--- src/rtl/dac_stream_ctrl.sv ---
// dac_stream_ctrl: sample FIFO feeding a DAC at a fixed divided sample rate.
// The FIFO is primed to half full before playback starts and re-primed after an underflow.
// Build option: define DAC_SIGNED_IN_EN to accept two's-complement samples.
// The sample MSB is then inverted at the FIFO output, giving offset-binary DAC codes.
module dac_stream_ctrl #(
  parameter int unsigned DW    = 8,
  parameter int unsigned DEPTH = 16,
  parameter int unsigned DIV   = 4
) (
  input  logic                     clk,
  input  logic                     rst,
  input  logic                     en,
  input  logic [DW-1:0]            s_data,
  input  logic                     s_valid,
  output logic                     s_ready,
  input  logic                     clr_uf,
  output logic [DW-1:0]            da_data,
  output logic                     clk_dac,
  output logic [$clog2(DEPTH):0]   level,
  output logic                     underflow
);

  localparam int unsigned AW = $clog2(DEPTH);
  localparam int unsigned LW = AW + 1;
  localparam int unsigned CW = (DIV > 2) ? $clog2(DIV) : 1;

  typedef enum logic [1:0] {
    IDLE  = 2'd0,
    PRIME = 2'd1,
    RUN   = 2'd2
  } state_e;

  state_e          state_q, state_d;
  logic [CW-1:0]   count_q, count_d;
  logic [AW-1:0]   wr_ptr_q, wr_ptr_d;
  logic [AW-1:0]   rd_ptr_q, rd_ptr_d;
  logic [LW-1:0]   level_q, level_d;
  logic [DW-1:0]   da_data_q, da_data_d;
  logic            clk_dac_q, clk_dac_d;
  logic            underflow_q, underflow_d;

  logic [DW-1:0]   mem_q [DEPTH];
  logic [DW-1:0]   fifo_out;
  logic            push;
  logic            pop;
  logic            tick;
  logic            uf_set;

  // Backpressure only when completely full.
  assign s_ready   = (level_q != LW'(DEPTH));
  assign da_data   = da_data_q;
  assign clk_dac   = clk_dac_q;
  assign level     = level_q;
  assign underflow = underflow_q;

  // Head-of-FIFO sample, converted to the DAC code format.
`ifdef DAC_SIGNED_IN_EN
  localparam logic [DW-1:0] MSB_MASK = DW'(1) << (DW - 1);
  assign fifo_out = mem_q[rd_ptr_q] ^ MSB_MASK;
`else
  assign fifo_out = mem_q[rd_ptr_q];
`endif

  // Sample storage; contents need no reset since level gates every read.
  always_ff @(posedge clk) begin
    if (push) begin
      mem_q[wr_ptr_q] <= s_data;
    end
  end

  // Next-state, counter, FIFO bookkeeping and output register inputs.
  always_comb begin
    state_d     = state_q;
    count_d     = count_q;
    wr_ptr_d    = wr_ptr_q;
    rd_ptr_d    = rd_ptr_q;
    level_d     = level_q;
    da_data_d   = da_data_q;
    clk_dac_d   = 1'b0;
    underflow_d = underflow_q;
    pop         = 1'b0;
    uf_set      = 1'b0;

    push = s_valid && s_ready;
    tick = en && (state_q != IDLE) && (count_q == CW'(DIV - 1));

    case (state_q)
      IDLE: begin
        if (en) begin
          state_d = PRIME;
        end
      end
      PRIME: begin
        if (tick && (level_q >= LW'(DEPTH / 2))) begin
          state_d = RUN;
        end
      end
      RUN: begin
        if (tick) begin
          if (level_q != '0) begin
            pop = 1'b1;
          end else begin
            uf_set  = 1'b1;
            state_d = PRIME;
          end
        end
      end
      default: state_d = IDLE;
    endcase

    if (!en) begin
      state_d = IDLE;
    end

    // Counter is parked at zero whenever playback is idle or disabled.
    if (!en || (state_q == IDLE)) begin
      count_d = '0;
    end else if (count_q == CW'(DIV - 1)) begin
      count_d = '0;
    end else begin
      count_d = count_q + CW'(1);
    end

    // Registered from the next count so clk_dac lines up with count_q.
    clk_dac_d = (count_d >= CW'(DIV / 2));

    if (push) begin
      wr_ptr_d = wr_ptr_q + AW'(1);
    end
    if (pop) begin
      rd_ptr_d  = rd_ptr_q + AW'(1);
      da_data_d = fifo_out;
    end
    level_d = level_q + LW'(push) - LW'(pop);

    // A same-cycle set beats the clear.
    if (uf_set) begin
      underflow_d = 1'b1;
    end else if (clr_uf) begin
      underflow_d = 1'b0;
    end
  end

  // State and datapath registers.
  always_ff @(posedge clk or posedge rst) begin
    if (rst) begin
      state_q     <= IDLE;
      count_q     <= '0;
      wr_ptr_q    <= '0;
      rd_ptr_q    <= '0;
      level_q     <= '0;
      da_data_q   <= '0;
      clk_dac_q   <= 1'b0;
      underflow_q <= 1'b0;
    end else begin
      state_q     <= state_d;
      count_q     <= count_d;
      wr_ptr_q    <= wr_ptr_d;
      rd_ptr_q    <= rd_ptr_d;
      level_q     <= level_d;
      da_data_q   <= da_data_d;
      clk_dac_q   <= clk_dac_d;
      underflow_q <= underflow_d;
    end
  end

endmodule

--- config.mk ---
export PLATFORM = asap7
export DESIGN_NAME = dac_stream_ctrl
export DESIGN_NICKNAME = d
export VERILOG_FILES = /design/src/rtl/dac_stream_ctrl.sv
export SDC_FILE = /design/constraint.sdc
export NUM_CORES = 1
export LEC_CHECK = 0
export BUFFER_PORTS_ARGS = -buffer_cell BUFx2_ASAP7_75t_R
export CAP_MARGIN = 40
export CORE_AREA = 2.5 2.5 16.7 15.5
export CORNER = BC
export DETAILED_ROUTE_END_ITERATION = 7
export DIE_AREA = 0 0 19.2 18
export PLACE_DENSITY = 0.87
export SYNTH_ARGS = -nofsm -noshare
export SYNTH_HDL_FRONTEND = slang
export SYNTH_SLANG_ARGS = --single-unit
--- constraint.sdc ---
# times in ps, capacitances in fF
create_clock -name clk -period 730 [get_ports clk]
set_input_delay 146 -clock clk [delete_from_list [all_inputs] [get_ports clk]]
set_output_delay 146 -clock clk [all_outputs]
set_load 2 [all_outputs]
Word level (Yosys, flattened, before mapping)
Memories as Yosys holds them, arrays and structs flattened. A register that Yosys moved wholly into a read port is not among the register bits.
Index checks and enable logic that the tools add are counted.
{"block": "word_totals", "ram_bits": 128, "inputBits": 13, "mem_count": 1, "reg_bits": 19, "elab_cells": 50, "output_inout_bits": 16}
{"memory": "mem_q", "words": 16, "word_bits": 8, "rd": 1, "rd_clocked_by_memory_dff": 1, "wr": 1, "line": "42", "source": "logic [DW-1:0] mem_q [DEPTH];"}
{"block": "classes", "n_lt_le_gt_ge": 2, "addsub": 5, "n_reduce_logical": 11, "muxes": 17, "n_eq_ne": 7}
{"op": "$mux W2", "n": 6}
{"op": "$mux W1", "n": 10}
{"op": "$ne A3 B3 Y1 const B", "n": 3}
{"op": "$add A4 B1 Y4 const B", "n": 2}
{"op": "$pmux W2 S3", "n": 1}
{"op": "$add A5 B1 Y5", "n": 1}
{"op": "$ge A5 B4 Y1 const B", "n": 1}
{"op": "$ne A5 B5 Y1 const B", "n": 1}
{"op": "$reduce_bool A5 Y1", "n": 1}
{"op": "$sub A5 B1 Y5", "n": 1}
{"op": "$eq A2 B2 Y1 const B", "n": 2}
{"op": "$logic_and A1 B1 Y1", "n": 4}
{"op": "$reduce_bool A2 Y1", "n": 2}
{"op": "$reduce_and A3 Y1", "n": 1}
{"op": "$add A2 B1 Y2 const B", "n": 1}
{"op": "$eq A2 B1 Y1 const B", "n": 1}
{"op": "$ge A2 B2 Y1 const B", "n": 1}
{"op": "$logic_not A2 Y1", "n": 1}
{"op": "$logic_not A1 Y1", "n": 1}
{"op": "$logic_or A1 B1 Y1", "n": 1}

Logic depth before layout (Yosys ltp)
Gate-level depths: netlist (run 1).
{"block": "depth", "word_depth": 7, "ltp_mapped": 12, "depth_no_buf": 11}

Worst setup path before layout (run 1)
No wires, ideal clock.
{"block": "synth_path", "path_kind": "input port to flip-flop", "startpoint": "in en", "endpoint": "reg level_q[4] (netlist: level[4])", "cell_stages": 12, "setup_ps": 14.7, "t_required_ps": 715.3, "setup_slack_ps": 346.2, "path_buffers": 2, "arrival_time_ps": 369.1, "path_cell_list": "INVx1 > OR5x1 > AO21x1 > BUFx2 > BUFx2 > NOR2x1 > FAx1 > INVx1 > AND4x2 > INVx1 > AND2x2 > XNOR2x2"}
{"block": "synth_between", "elab_chain_len": 5}
{"element": "start: declaration", "line": "12", "source": "input logic en,"}
{"element": "$logic_and A1 B1 Y1 (2 in a row)", "line": "85", "source": "tick = en && (state_q != IDLE) && (count_q == CW'(DIV - 1));"}
{"element": "$mux W1", "line": "99", "source": "if (tick) begin"}
{"element": "$mux W1", "line": "87", "source": "case (state_q)"}
{"element": "$sub A5 B1 Y5", "line": "134", "source": "level_d = level_q + LW'(push) - LW'(pop);"}
{"element": "net level_d[4]", "line": "37", "source": "logic [LW-1:0] level_q, level_d;"}
{"element": "end signal: assignment", "line": "160", "source": "level_q <= level_d;"}
{"element": "end: declaration", "line": "37"}
The timed path passes the listed nets, and every way through them passes these cells.
A chain may end at the register's enable or synchronous reset.

==> results_dict.tcl, run 1 <==
set metrics [dict create \
    status "finished clean" \
    synth.top_cell.area_share 0.3519 \
    hpwl_um 1251 \
    cp_max_fo 61 \
    multi_input_area_um2 51.10 \
    crit_slowest_cell "INVx1" \
    routed_wl_um 1929 \
    initial_core_util 0.5907 \
    whs_ps 38.68 \
    die_area_um2 345.6 \
    r2r-start "rd_ptr_q[0]" \
    ys_ff_latch 154 \
    n_antenna_cell 0 \
    end_kind "register" \
    die_w_um 19.20 \
    synth_cell_type_count 38 \
    required_ps 777 \
    layout-drive-gt1-share 0.2206 \
    peakVddDrop_uv 3744 \
    r2r_end "da_data[2]" \
    arrival_ps 411 \
    synth_flop_cell "DFFHQNx1" \
    syn_inst 785 \
    dpl-instance-area_um2 106.4 \
    seqCellArea_um2 47.18 \
    cts_resized 0 \
    final_cell_area_um2 113.1 \
    final_nets 808 \
    rsz0062_at_grt "no" \
    path_clk_slew_ps 13 \
    min-delay-path-class "register to register" \
    fin_cells 901 \
    io_buffers 28 \
    cp-start-kind "register" \
    async_flop_share 0.1688 \
    grt_first_pass_wirelength_um 3075 \
    powerDensity_nw_per_um2 13780 \
    setup_viol 0 \
    core-area_um2 179.5 \
    cts_setup_buffers 0 \
    relSlewSlack 0.4744 \
    grt_use_total 0.06853 \
    die_h_um 18 \
    areaGrowthSynthToFinish_pct 6.626 \
    vias 6659 \
    clk_latency_ps 66 \
    pin_count 29 \
    post-place-ws_ps 263.5 \
    max_stage_delay_ps 55 \
    gp_congestion 0.5675 \
    r2r_slack_ps 366 \
    cts_tree "done" \
    syn_avg_cell_area_um2 0.1351 \
    min_period_over_period 0.4987 \
    fillers 883 \
    drtIter0Drc 222 \
    wire_per_inst_um 2.141 \
    finalWorstSetupSlack_ps 365.9 \
    cts.sinks 154 \
    p_leak_nw 65.37 \
    clock-root-buffer "BUFx4" \
    rows 47 \
    grt_overflow 0 \
    drv_slew 0 \
    place_inst 868 \
    reg2reg_depth 8 \
    hold_viol 0 \
    path_class "register to register" \
    crit_chain "BUFx3 -> BUFx16f -> INVx1 -> BUFx3 -> OA211x2 -> AO21x1 -> OR4x1 -> NAND3x1" \
    final_antenna_net_count 0 \
    fin_setup_tns_ps 0 \
    viasPerCell 7.391 \
    cap_violations 0 \
    synth_area_um2 106.1 \
    drt_first_pass_iters 4 \
    grt_max_degree 62 \
    postCtsHoldBufs 0 \
    ys_seq_area_frac 0.4449 \
    cp-startpoint "rd_ptr_q[0]" \
    cts_buffers 17 \
    h-tree-depth 4 \
    grt_pass1_vias 6009 \
    yosys-top-cells-area "DFFHQNx1 (35%), AO21x1 (15%), NOR2x1 (11%)" \
    tightest_slew_ps 168.2 \
    path_common_cell "BUFx3" \
    yosys_warnings 1 \
    clock_path_buffers 2 \
    endpoint "da_data[2]" \
    fmax_mhz 2747 \
    synth_largest_area_cell "DFFHQNx1" \
    drc 0 \
    fin_worst_skew_ps 6.820 \
    min_period_ps 364.1 \
]
final cells by class:
type / instances / area share
Tie cell: 26 / 0.01006
Clock inverter: 11 / 0.01354
Clock buffer: 21 / 0.04345
Inverter: 38 / 0.01483
Multi-Input combinational cell: 525 / 0.4519
Tap cell: 94 / 0.02424
Timing Repair Buffer: 32 / 0.02476
Sequential cell: 154 / 0.4172
worst max-delay path: cells and delay by family, from the launching register on:
| family | cells | cell delay, ps |
|---|---|---|
| buffers and inverters | 4 | 154 |
| AO/OA/AOI/OAI | 2 | 59 |
| AND/OR/NAND/NOR | 2 | 41 |
| flip-flops | 1 | 39 |
sequential cells by signal, indices dropped and copies added, names as in the netlist:
register / flops
mem_q: 128
da_data: 8
level: 5
rd_ptr_q: 4
wr_ptr_q: 4
state_q: 2
clk_dac: 1
count_q: 1
underflow: 1
worst min path at each step:
stage	slack, ps	to	start	cells after the start
2_1_floorplan	37	underflow	underflow	1
3_3_place_gp	38	underflow	underflow	1
3_5_place_dp	39	underflow	underflow	1
4_1_cts	39	underflow	underflow	1
5_1_grt	41	underflow	underflow	1
6_report	39	underflow	underflow	1
metal layers:
layer | part of all wire | GRT usage | wire (um)
M7 | 0 | 0 | 0
M6 | 0 | 0 | 0
M5 | 0.0098 | 0.01147 | 19
M4 | 0.12 | 0.02398 | 226
M3 | 0.46 | 0.1274 | 885
M2 | 0.41 | 0.1711 | 797
per-stage QoR:
step	utilization	power, mW
floorplan	-	1.187
global placement	0.5907	1.208
detailed placement	0.5925	1.216
CTS	0.6284	1.558
global route	0.6299	1.602
finish	0.6299	1.558
placed cells by master (no fill, tap or decap), types with 3 or more instances in the layout:
| master | synthesis | final |
|---|---|---|
| INVx5 | 0 | 5 |
| DFFHQNx1 | 128 | 128 |
| AOI211x1 | 6 | 6 |
| DFFASRHQNx1 | 26 | 26 |
| OA211x2 | 14 | 14 |
| AND3x1 | 15 | 15 |
| AO21x1 | 177 | 177 |
| BUFx24 | 0 | 3 |
| AND2x2 | 62 | 62 |
| AND4x1 | 3 | 3 |
| NAND3x1 | 8 | 8 |
| AOI21x1 | 7 | 7 |
| AND4x2 | 4 | 4 |
| OR5x1 | 3 | 3 |
| OR4x1 | 19 | 19 |
| AO22x1 | 18 | 18 |
| INVx1 | 37 | 37 |
| OR2x2 | 8 | 8 |
| NAND2x1 | 16 | 16 |
| NOR2x1 | 135 | 135 |
| BUFx2 | 31 | 28 |
| TIEHIx1 | 1 | 26 |
| XNOR2x2 | 11 | 11 |
| BUFx10 | 0 | 16 |
kinds of logic (layout without fill, tap and decap cells):
family	Yosys count	in the layout	synth area share
compound gates	231	231	0.2138
xor+xnor	13	13	0.01966
fa+ha+maj	1	1	0.001925
buf+inv	105	102	0.07286
flops	154	154	0.4449
other cells	1	26	0.0004124
simple gates	280	280	0.2465
power by group:
part / leakage (nW) / switching [mW] / internal (mW)
clock network: 5.69 / 0.142 / 0.205
registers: 22.6 / 0.125 / 0.594
logic: 37.1 / 0.201 / 0.292
total: 65.4 / 0.468 / 1.09
cell usage after synthesis, types with 2 or more instances:
master / instances
BUFx4f: 2
BUFx2: 31
DFFASRHQNx1: 26
DFFHQNx1: 128
AOI211x1: 6
INVx1: 37
OR5x1: 3
AND4x1: 3
XOR2x2: 2
AO211x2: 2
OR4x2: 2
NAND3x1: 8
AND3x1: 15
OAI21x1: 2
NAND2x1: 16
BUFx6f: 10
AND4x2: 4
AO21x1: 177
OA21x2: 2
OR2x2: 8
BUFx3: 24
AO22x1: 18
XNOR2x2: 11
NOR2x1: 135
AO21x2: 2
AND2x2: 62
AOI21x1: 7
OR4x1: 19
OA211x2: 14
(Power assumes the default switching activity.)
==> inputs of run 2 (changes only) <==
==> config.mk (replaced) <==
export PLATFORM = asap7
export DESIGN_NAME = dac_stream_ctrl
export DESIGN_NICKNAME = d
export VERILOG_FILES = /design/src/rtl/dac_stream_ctrl.sv
export SDC_FILE = /design/constraint.sdc
export NUM_CORES = 1
export LEC_CHECK = 0
export ABC_AREA = 1
export BUFFER_PORTS_ARGS = -buffer_cell BUFx2_ASAP7_75t_R
export CAP_MARGIN = 40
export CORE_AREA = 2.5 2.5 17.6 16.3
export CORNER = BC
export DETAILED_ROUTE_END_ITERATION = 7
export DIE_AREA = 0 0 20.1 18.8
export PLACE_DENSITY = 0.88
export SYNTH_ARGS = -nofsm -noshare
export SYNTH_HDL_FRONTEND = slang
export SYNTH_SLANG_ARGS = --single-unit
==> constraint.sdc (replaced) <==
# times in ps, capacitances in fF
create_clock -name clk -period 350 [get_ports clk]
set_input_delay 70 -clock clk [delete_from_list [all_inputs] [get_ports clk]]
set_output_delay 70 -clock clk [all_outputs]
set_load 2 [all_outputs]
==> results_dict.tcl, run 2 <==
set metrics [dict create \
    relSlewSlack 0.4708 \
    cap_violations 0 \
    async_flop_share 0.1688 \
    dpl-instance-area_um2 120.5 \
    cts.sinks 154 \
    syn_inst 919 \
    drtIter0Drc 138 \
    cts_tree "done" \
    grt_overflow 0 \
    routed_wl_um 1994 \
    cp-start-kind "register" \
    clkPwrFrac 0.207 \
    rows 50 \
    min_period_ps 277.1 \
    yosys_warnings 1 \
    grtUsagem3 0.1353 \
    min-delay-path-class "input pin to register" \
    synth_largest_area_cell "DFFHQNx1" \
    core-area_um2 202.7 \
    io_buffers 28 \
    die_w_um 20.10 \
    synth_flop_cell "DFFHQNx1" \
    fillers 977 \
    largest_register_ffs 128 \
    r2r_slack_ps 73 \
    p_int_mw 2.154 \
    rsz0062_at_grt "no" \
    status "finished clean" \
    critical_path_buf_inv_count 1 \
    finalWorstSetupSlack_ps 72.89 \
    ys_ff_latch 154 \
    hold_viol 0 \
    grt_pass1_vias 6539 \
    layout-drive-gt1-share 0.1601 \
    initial_core_util 0.5949 \
    wire_per_inst_um 1.878 \
    n_antenna_cell 0 \
    grt_use_total 0.06574 \
    fmax_mhz 3609 \
    grt_max_degree 51 \
    ys_seq_area_frac 0.3913 \
    die_h_um 18.80 \
    vias 7106 \
    viasPerCell 6.691 \
    crit_slowest_cell "DFFASRHQNx1" \
    arrival_ps 324 \
    switchingPower_mw 1.216 \
    synth.most_common_cell "INVx1" \
    m4_usage 0.01851 \
    post-place-ws_ps 75.17 \
    path_clk_slew_ps 11 \
    cts_setup_buffers 0 \
    p_seq_frac 0.405 \
    p_leak_nw 72.90 \
    die_area_um2 377.9 \
    powerDensity_nw_per_um2 26640 \
    min_period_over_period 0.7918 \
    clock-root-buffer "BUFx4" \
    max_stage_delay_ps 60 \
    synthTopCellsByCount "INVx1 (172), NAND2x1 (147), OAI21x1 (140), DFFHQNx1 (128), AO21x1 (83)" \
    gp_congestion 0.5640 \
    pin_count 29 \
    yosys-top-cells-area "DFFHQNx1 (31%), OAI21x1 (14%), NAND2x1 (11%)" \
    final_common_cell "INVx1" \
    busiest_layer "M2" \
    peakVddDrop_uv 7498 \
    h-tree-depth 4 \
    drc 0 \
    final_nets 964 \
    drt_first_pass_iters 3 \
    crit_chain "NAND2x2 -> NOR2x2 -> AOI21x1 -> INVx1 -> NAND2x1 -> AO21x1 -> FAx1 -> AO32x1 -> XOR2x2" \
    syn_avg_cell_area_um2 0.1312 \
    grtUsagem2 0.1516 \
    grt_first_pass_wirelength_um 3233 \
    cp_max_fo 8 \
    cts_resized 0 \
    path_class "register to register" \
    setup_viol 0 \
    drv_slew 0 \
    pwr-share-comb 0.388 \
    p_total_mw 3.370 \
    required_ps 397 \
    clk_latency_ps 62 \
    clock_path_buffers 2 \
    layout_common_cells "INVx1 (172), NAND2x1 (147), OAI21x1 (140)" \
    areaGrowthSynthToFinish_pct 4.934 \
    crit_family "compound AO/OA/AOI/OAI gates" \
    synth_cell_type_count 28 \
    synth.top_cell.area_share 0.3096 \
    swShare 0.3608 \
    synth_area_um2 120.6 \
    cts_buffers 17 \
    final_cell_area_um2 126.5 \
    postCtsHoldBufs 0 \
    end_kind "register" \
    regMostFlops "mem_q" \
    fin_worst_skew_ps 3.348 \
    final_antenna_net_count 0 \
    tightest_slew_ps 169.3 \
    hpwl_um 1366 \
    fin_setup_tns_ps 0 \
]
==> run 2: final cells by class <==
| type | count | area (um2) | share of cell area |
|---|---|---|---|
| Clock buffer | 29 | 5.628 | 0.04449 |
| Tap cell | 100 | 2.916 | 0.02305 |
| Clock inverter | 2 | 0.1458 | 0.001152 |
| Inverter | 174 | 7.640 | 0.06039 |
| Timing Repair Buffer | 37 | 2.945 | 0.02328 |
| Multi-Input combinational cell | 540 | 58.92 | 0.4657 |
| Sequential cell | 154 | 47.18 | 0.3729 |
| Tie cell | 26 | 1.137 | 0.008989 |
==> run 2: layer usage <==
layer	up-vias	wire length (um)
M1	2897	-
M2	3895	807
M3	288	1002
M4	26	158
M5	0	25
M6	0	0
M7	-	0
==> run 2: final timing paths <==
kind	start	end	cells past startpoint
max	level[3]	level[4]	9
max in group asynchronous	rst	da_data[1]	2
max reg2reg	level[3]	level[4]	9
min reg2reg	underflow	underflow	1
min	clr_uf	underflow	2
min in group asynchronous	rst	wr_ptr_q[0]	2
==> run 2: cells by family after synthesis <==
| logic type | synth area share |
|---|---|
| AOI/OAI and AO/OA | 0.2616 |
| xor gates and xnor gates | 0.01729 |
| adders and majority gates | 0.001693 |
| buffers and inverters | 0.1196 |
| DFF | 0.3913 |
| other | 0.0003628 |
| and+or+nand+nor | 0.2081 |
==> run 2: power groups by stage <==
stage | logic (mW) | registers (mW) | clock network, mW
5_1_grt | 1.38 | 1.38 | 0.718
2_1_floorplan | 1.27 | 1.36 | 0
6_report | 1.31 | 1.36 | 0.696
3_3_place_gp | 1.29 | 1.38 | 0
3_5_place_dp | 1.30 | 1.39 | 0
4_1_cts | 1.31 | 1.37 | 0.699
==> run 2: stage by stage <==
stage               hold WS (ps)    util  cells
floorplan                  37.80       -    944
detailed placement         40.04  0.5947   1030
CTS                        10.07  0.6232   1061
global route               10.24  0.6242   1062
global placement           39.68  0.5947   1030
finish                     13.63  0.6242   1062
==> inputs of run 3 (changes only) <==
--- a/config.mk
+++ b/config.mk
@@ -8,11 +8,11 @@
 export ABC_AREA = 1
 export BUFFER_PORTS_ARGS = -buffer_cell BUFx2_ASAP7_75t_R
 export CAP_MARGIN = 40
-export CORE_AREA = 2.5 2.5 17.6 16.3
+export CORE_AREA = 2.5 2.5 18.1 16.8
 export CORNER = BC
 export DETAILED_ROUTE_END_ITERATION = 7
-export DIE_AREA = 0 0 20.1 18.8
-export PLACE_DENSITY = 0.88
+export DIE_AREA = 0 0 20.6 19.3
+export PLACE_DENSITY = 0.86
 export SYNTH_ARGS = -nofsm -noshare
 export SYNTH_HDL_FRONTEND = slang
 export SYNTH_SLANG_ARGS = --single-unit
==> constraint.sdc (replaced) <==
# times in ps, capacitances in fF
create_clock -name clk -period 225 [get_ports clk]
set_input_delay 45 -clock clk [delete_from_list [all_inputs] [get_ports clk]]
set_output_delay 45 -clock clk [all_outputs]
set_load 2 [all_outputs]
==> results_dict.tcl, run 3 (synthesis results as in run 2) <==
set metrics [dict create \
    fin_worst_skew_ps 5.386 \
    drc 0 \
    grt_first_pass_wirelength_um 3412 \
    peakVddDrop_uv 18260 \
    rsz0062_at_grt "yes" \
    min_period_ps 222.7 \
    regMostFlops "mem_q" \
    final_antenna_net_count 0 \
    grt_overflow 0 \
    io_buffers 28 \
    p_leak_nw 83.18 \
    relSlewSlack 0.7039 \
    drt_first_pass_iters 3 \
    layout-drive-gt1-share 0.2190 \
    final_common_cell "INVx1" \
    grt_max_degree 33 \
    setup_viol 0 \
    cp_max_fo 3 \
    gp_congestion 0.5477 \
    required_ps 273 \
    min_period_over_period 0.9900 \
    rows 52 \
    drv_slew 0 \
    routed_wl_um 2156 \
    viasPerCell 6.702 \
    arrival_ps 271 \
    min-delay-path-class "input pin to asynchronous set/reset pin" \
    cts.sinks 154 \
    final_nets 1035 \
    whs_ps 3.643 \
    vias 7614 \
    die_w_um 20.60 \
    core-area_um2 218.4 \
    cts_buffers 17 \
    fmax_mhz 4489 \
    crit_chain "NAND2x2 -> NOR2x2 -> AOI21x1 -> INVx2 -> NAND2x2 -> AO21x1 -> FAx1 -> AO32x1 -> XOR2x2" \
    clock-root-buffer "BUFx4" \
    hold_viol 0 \
    max_stage_delay_ps 49 \
    clock_path_buffers 2 \
    r2r_slack_ps 2 \
    cp-start-kind "register" \
    tightest_slew_ps 94.74 \
    areaGrowthSynthToFinish_pct 10.44 \
    die_h_um 19.30 \
    post-place-ws_ps 0.5204 \
    grt_pass1_vias 6900 \
    powerDensity_nw_per_um2 39470 \
    h-tree-depth 4 \
    end_kind "register" \
    largest_register_ffs 128 \
    wire_per_inst_um 1.898 \
    pin_count 29 \
    cap_violations 0 \
    r2r-start "level[2]" \
    cts_tree "done" \
    critical_path_buf_inv_count 1 \
    die_area_um2 397.6 \
    initial_core_util 0.5522 \
    drtIter0Drc 100 \
    path_clk_slew_ps 12 \
    n_antenna_cell 0 \
    fillers 1012 \
    path_common_cell "NAND2x2" \
    crit_family "compound AO/OA/AOI/OAI gates" \
    layout_common_cells "INVx1 (171), NAND2x1 (146), OAI21x1 (140)" \
    grt_use_total 0.06610 \
    crit_slowest_cell "DFFASRHQNx1" \
    finalWorstSetupSlack_ps 2.253 \
    clk_latency_ps 64 \
    hpwl_um 1478 \
    status "finished clean" \
    cp-startpoint "level[2]" \
    path_class "register to register" \
]
## run 3: changes by cell type in the layout (fill, tap and decap cells not counted), sizes merged
cell / change
BUF: +68
INV: +2
## run 3: path summary, 6_finish.rpt
path,to,cells past startpoint
max reg2reg,level[4],9
max,level[4],9
min in group clk,clk_dac,3
max in group asynchronous,da_data[4],4
min reg2reg,underflow,1
min,level[4],3
## run 3: layer usage
| metal | GRT usage | wire length (um) | up-vias |
|---|---|---|---|
| M7 | 0 | 0 | - |
| M6 | 0 | 0 | 0 |
| M5 | 0.01045 | 21 | 0 |
| M4 | 0.01910 | 219 | 29 |
| M3 | 0.1397 | 1116 | 408 |
| M2 | 0.1490 | 798 | 4139 |
| M1 | - | - | 3038 |
## run 3: what timing repair did
item,CTS,global route
hold buffers,2,1
resized for setup,0,3
hold endpoints to repair,1,5
setup buffers,21,17
pin swaps,9,14
endpoints found under the setup margin,21,7
## run 3: where the power goes
part	internal, mW	switching (mW)
combinational	0.893	1.31
sequential	1.87	0.235
clock	0.555	0.396
total	3.31	1.94
## run 3: cell type report
| type | count | area [um2] | share of cell area |
|---|---|---|---|
| clock buffers | 26 | 4.564 | 0.03427 |
| clock inverters | 4 | 0.3499 | 0.002628 |
| inverters | 174 | 7.655 | 0.05749 |
| multi-input cells | 540 | 58.98 | 0.4429 |
| flip-flops and latches | 154 | 47.18 | 0.3544 |
| well taps | 104 | 3.033 | 0.02278 |
| tie cells | 26 | 1.137 | 0.008541 |
| repair buffers | 108 | 10.25 | 0.07698 |
## run 3: metrics by stage
step                TNS (ps)  power [mW]  cell area, um2  utilization  instances
floorplan             -26.54       4.089           121.7            -        944
global placement           0       4.216           123.5       0.5654       1064
detailed placement         0       4.255           123.5       0.5654       1064
CTS                        0       5.229           131.1       0.6005       1117
global route          -16.56       5.420           133.1       0.6098       1136
finish                     0       5.255           133.1       0.6098       1136
## run 3: worst min-delay path: cells and delay by family
family / cells / cell delay (ps)
buffers and inverters: 3 / 43
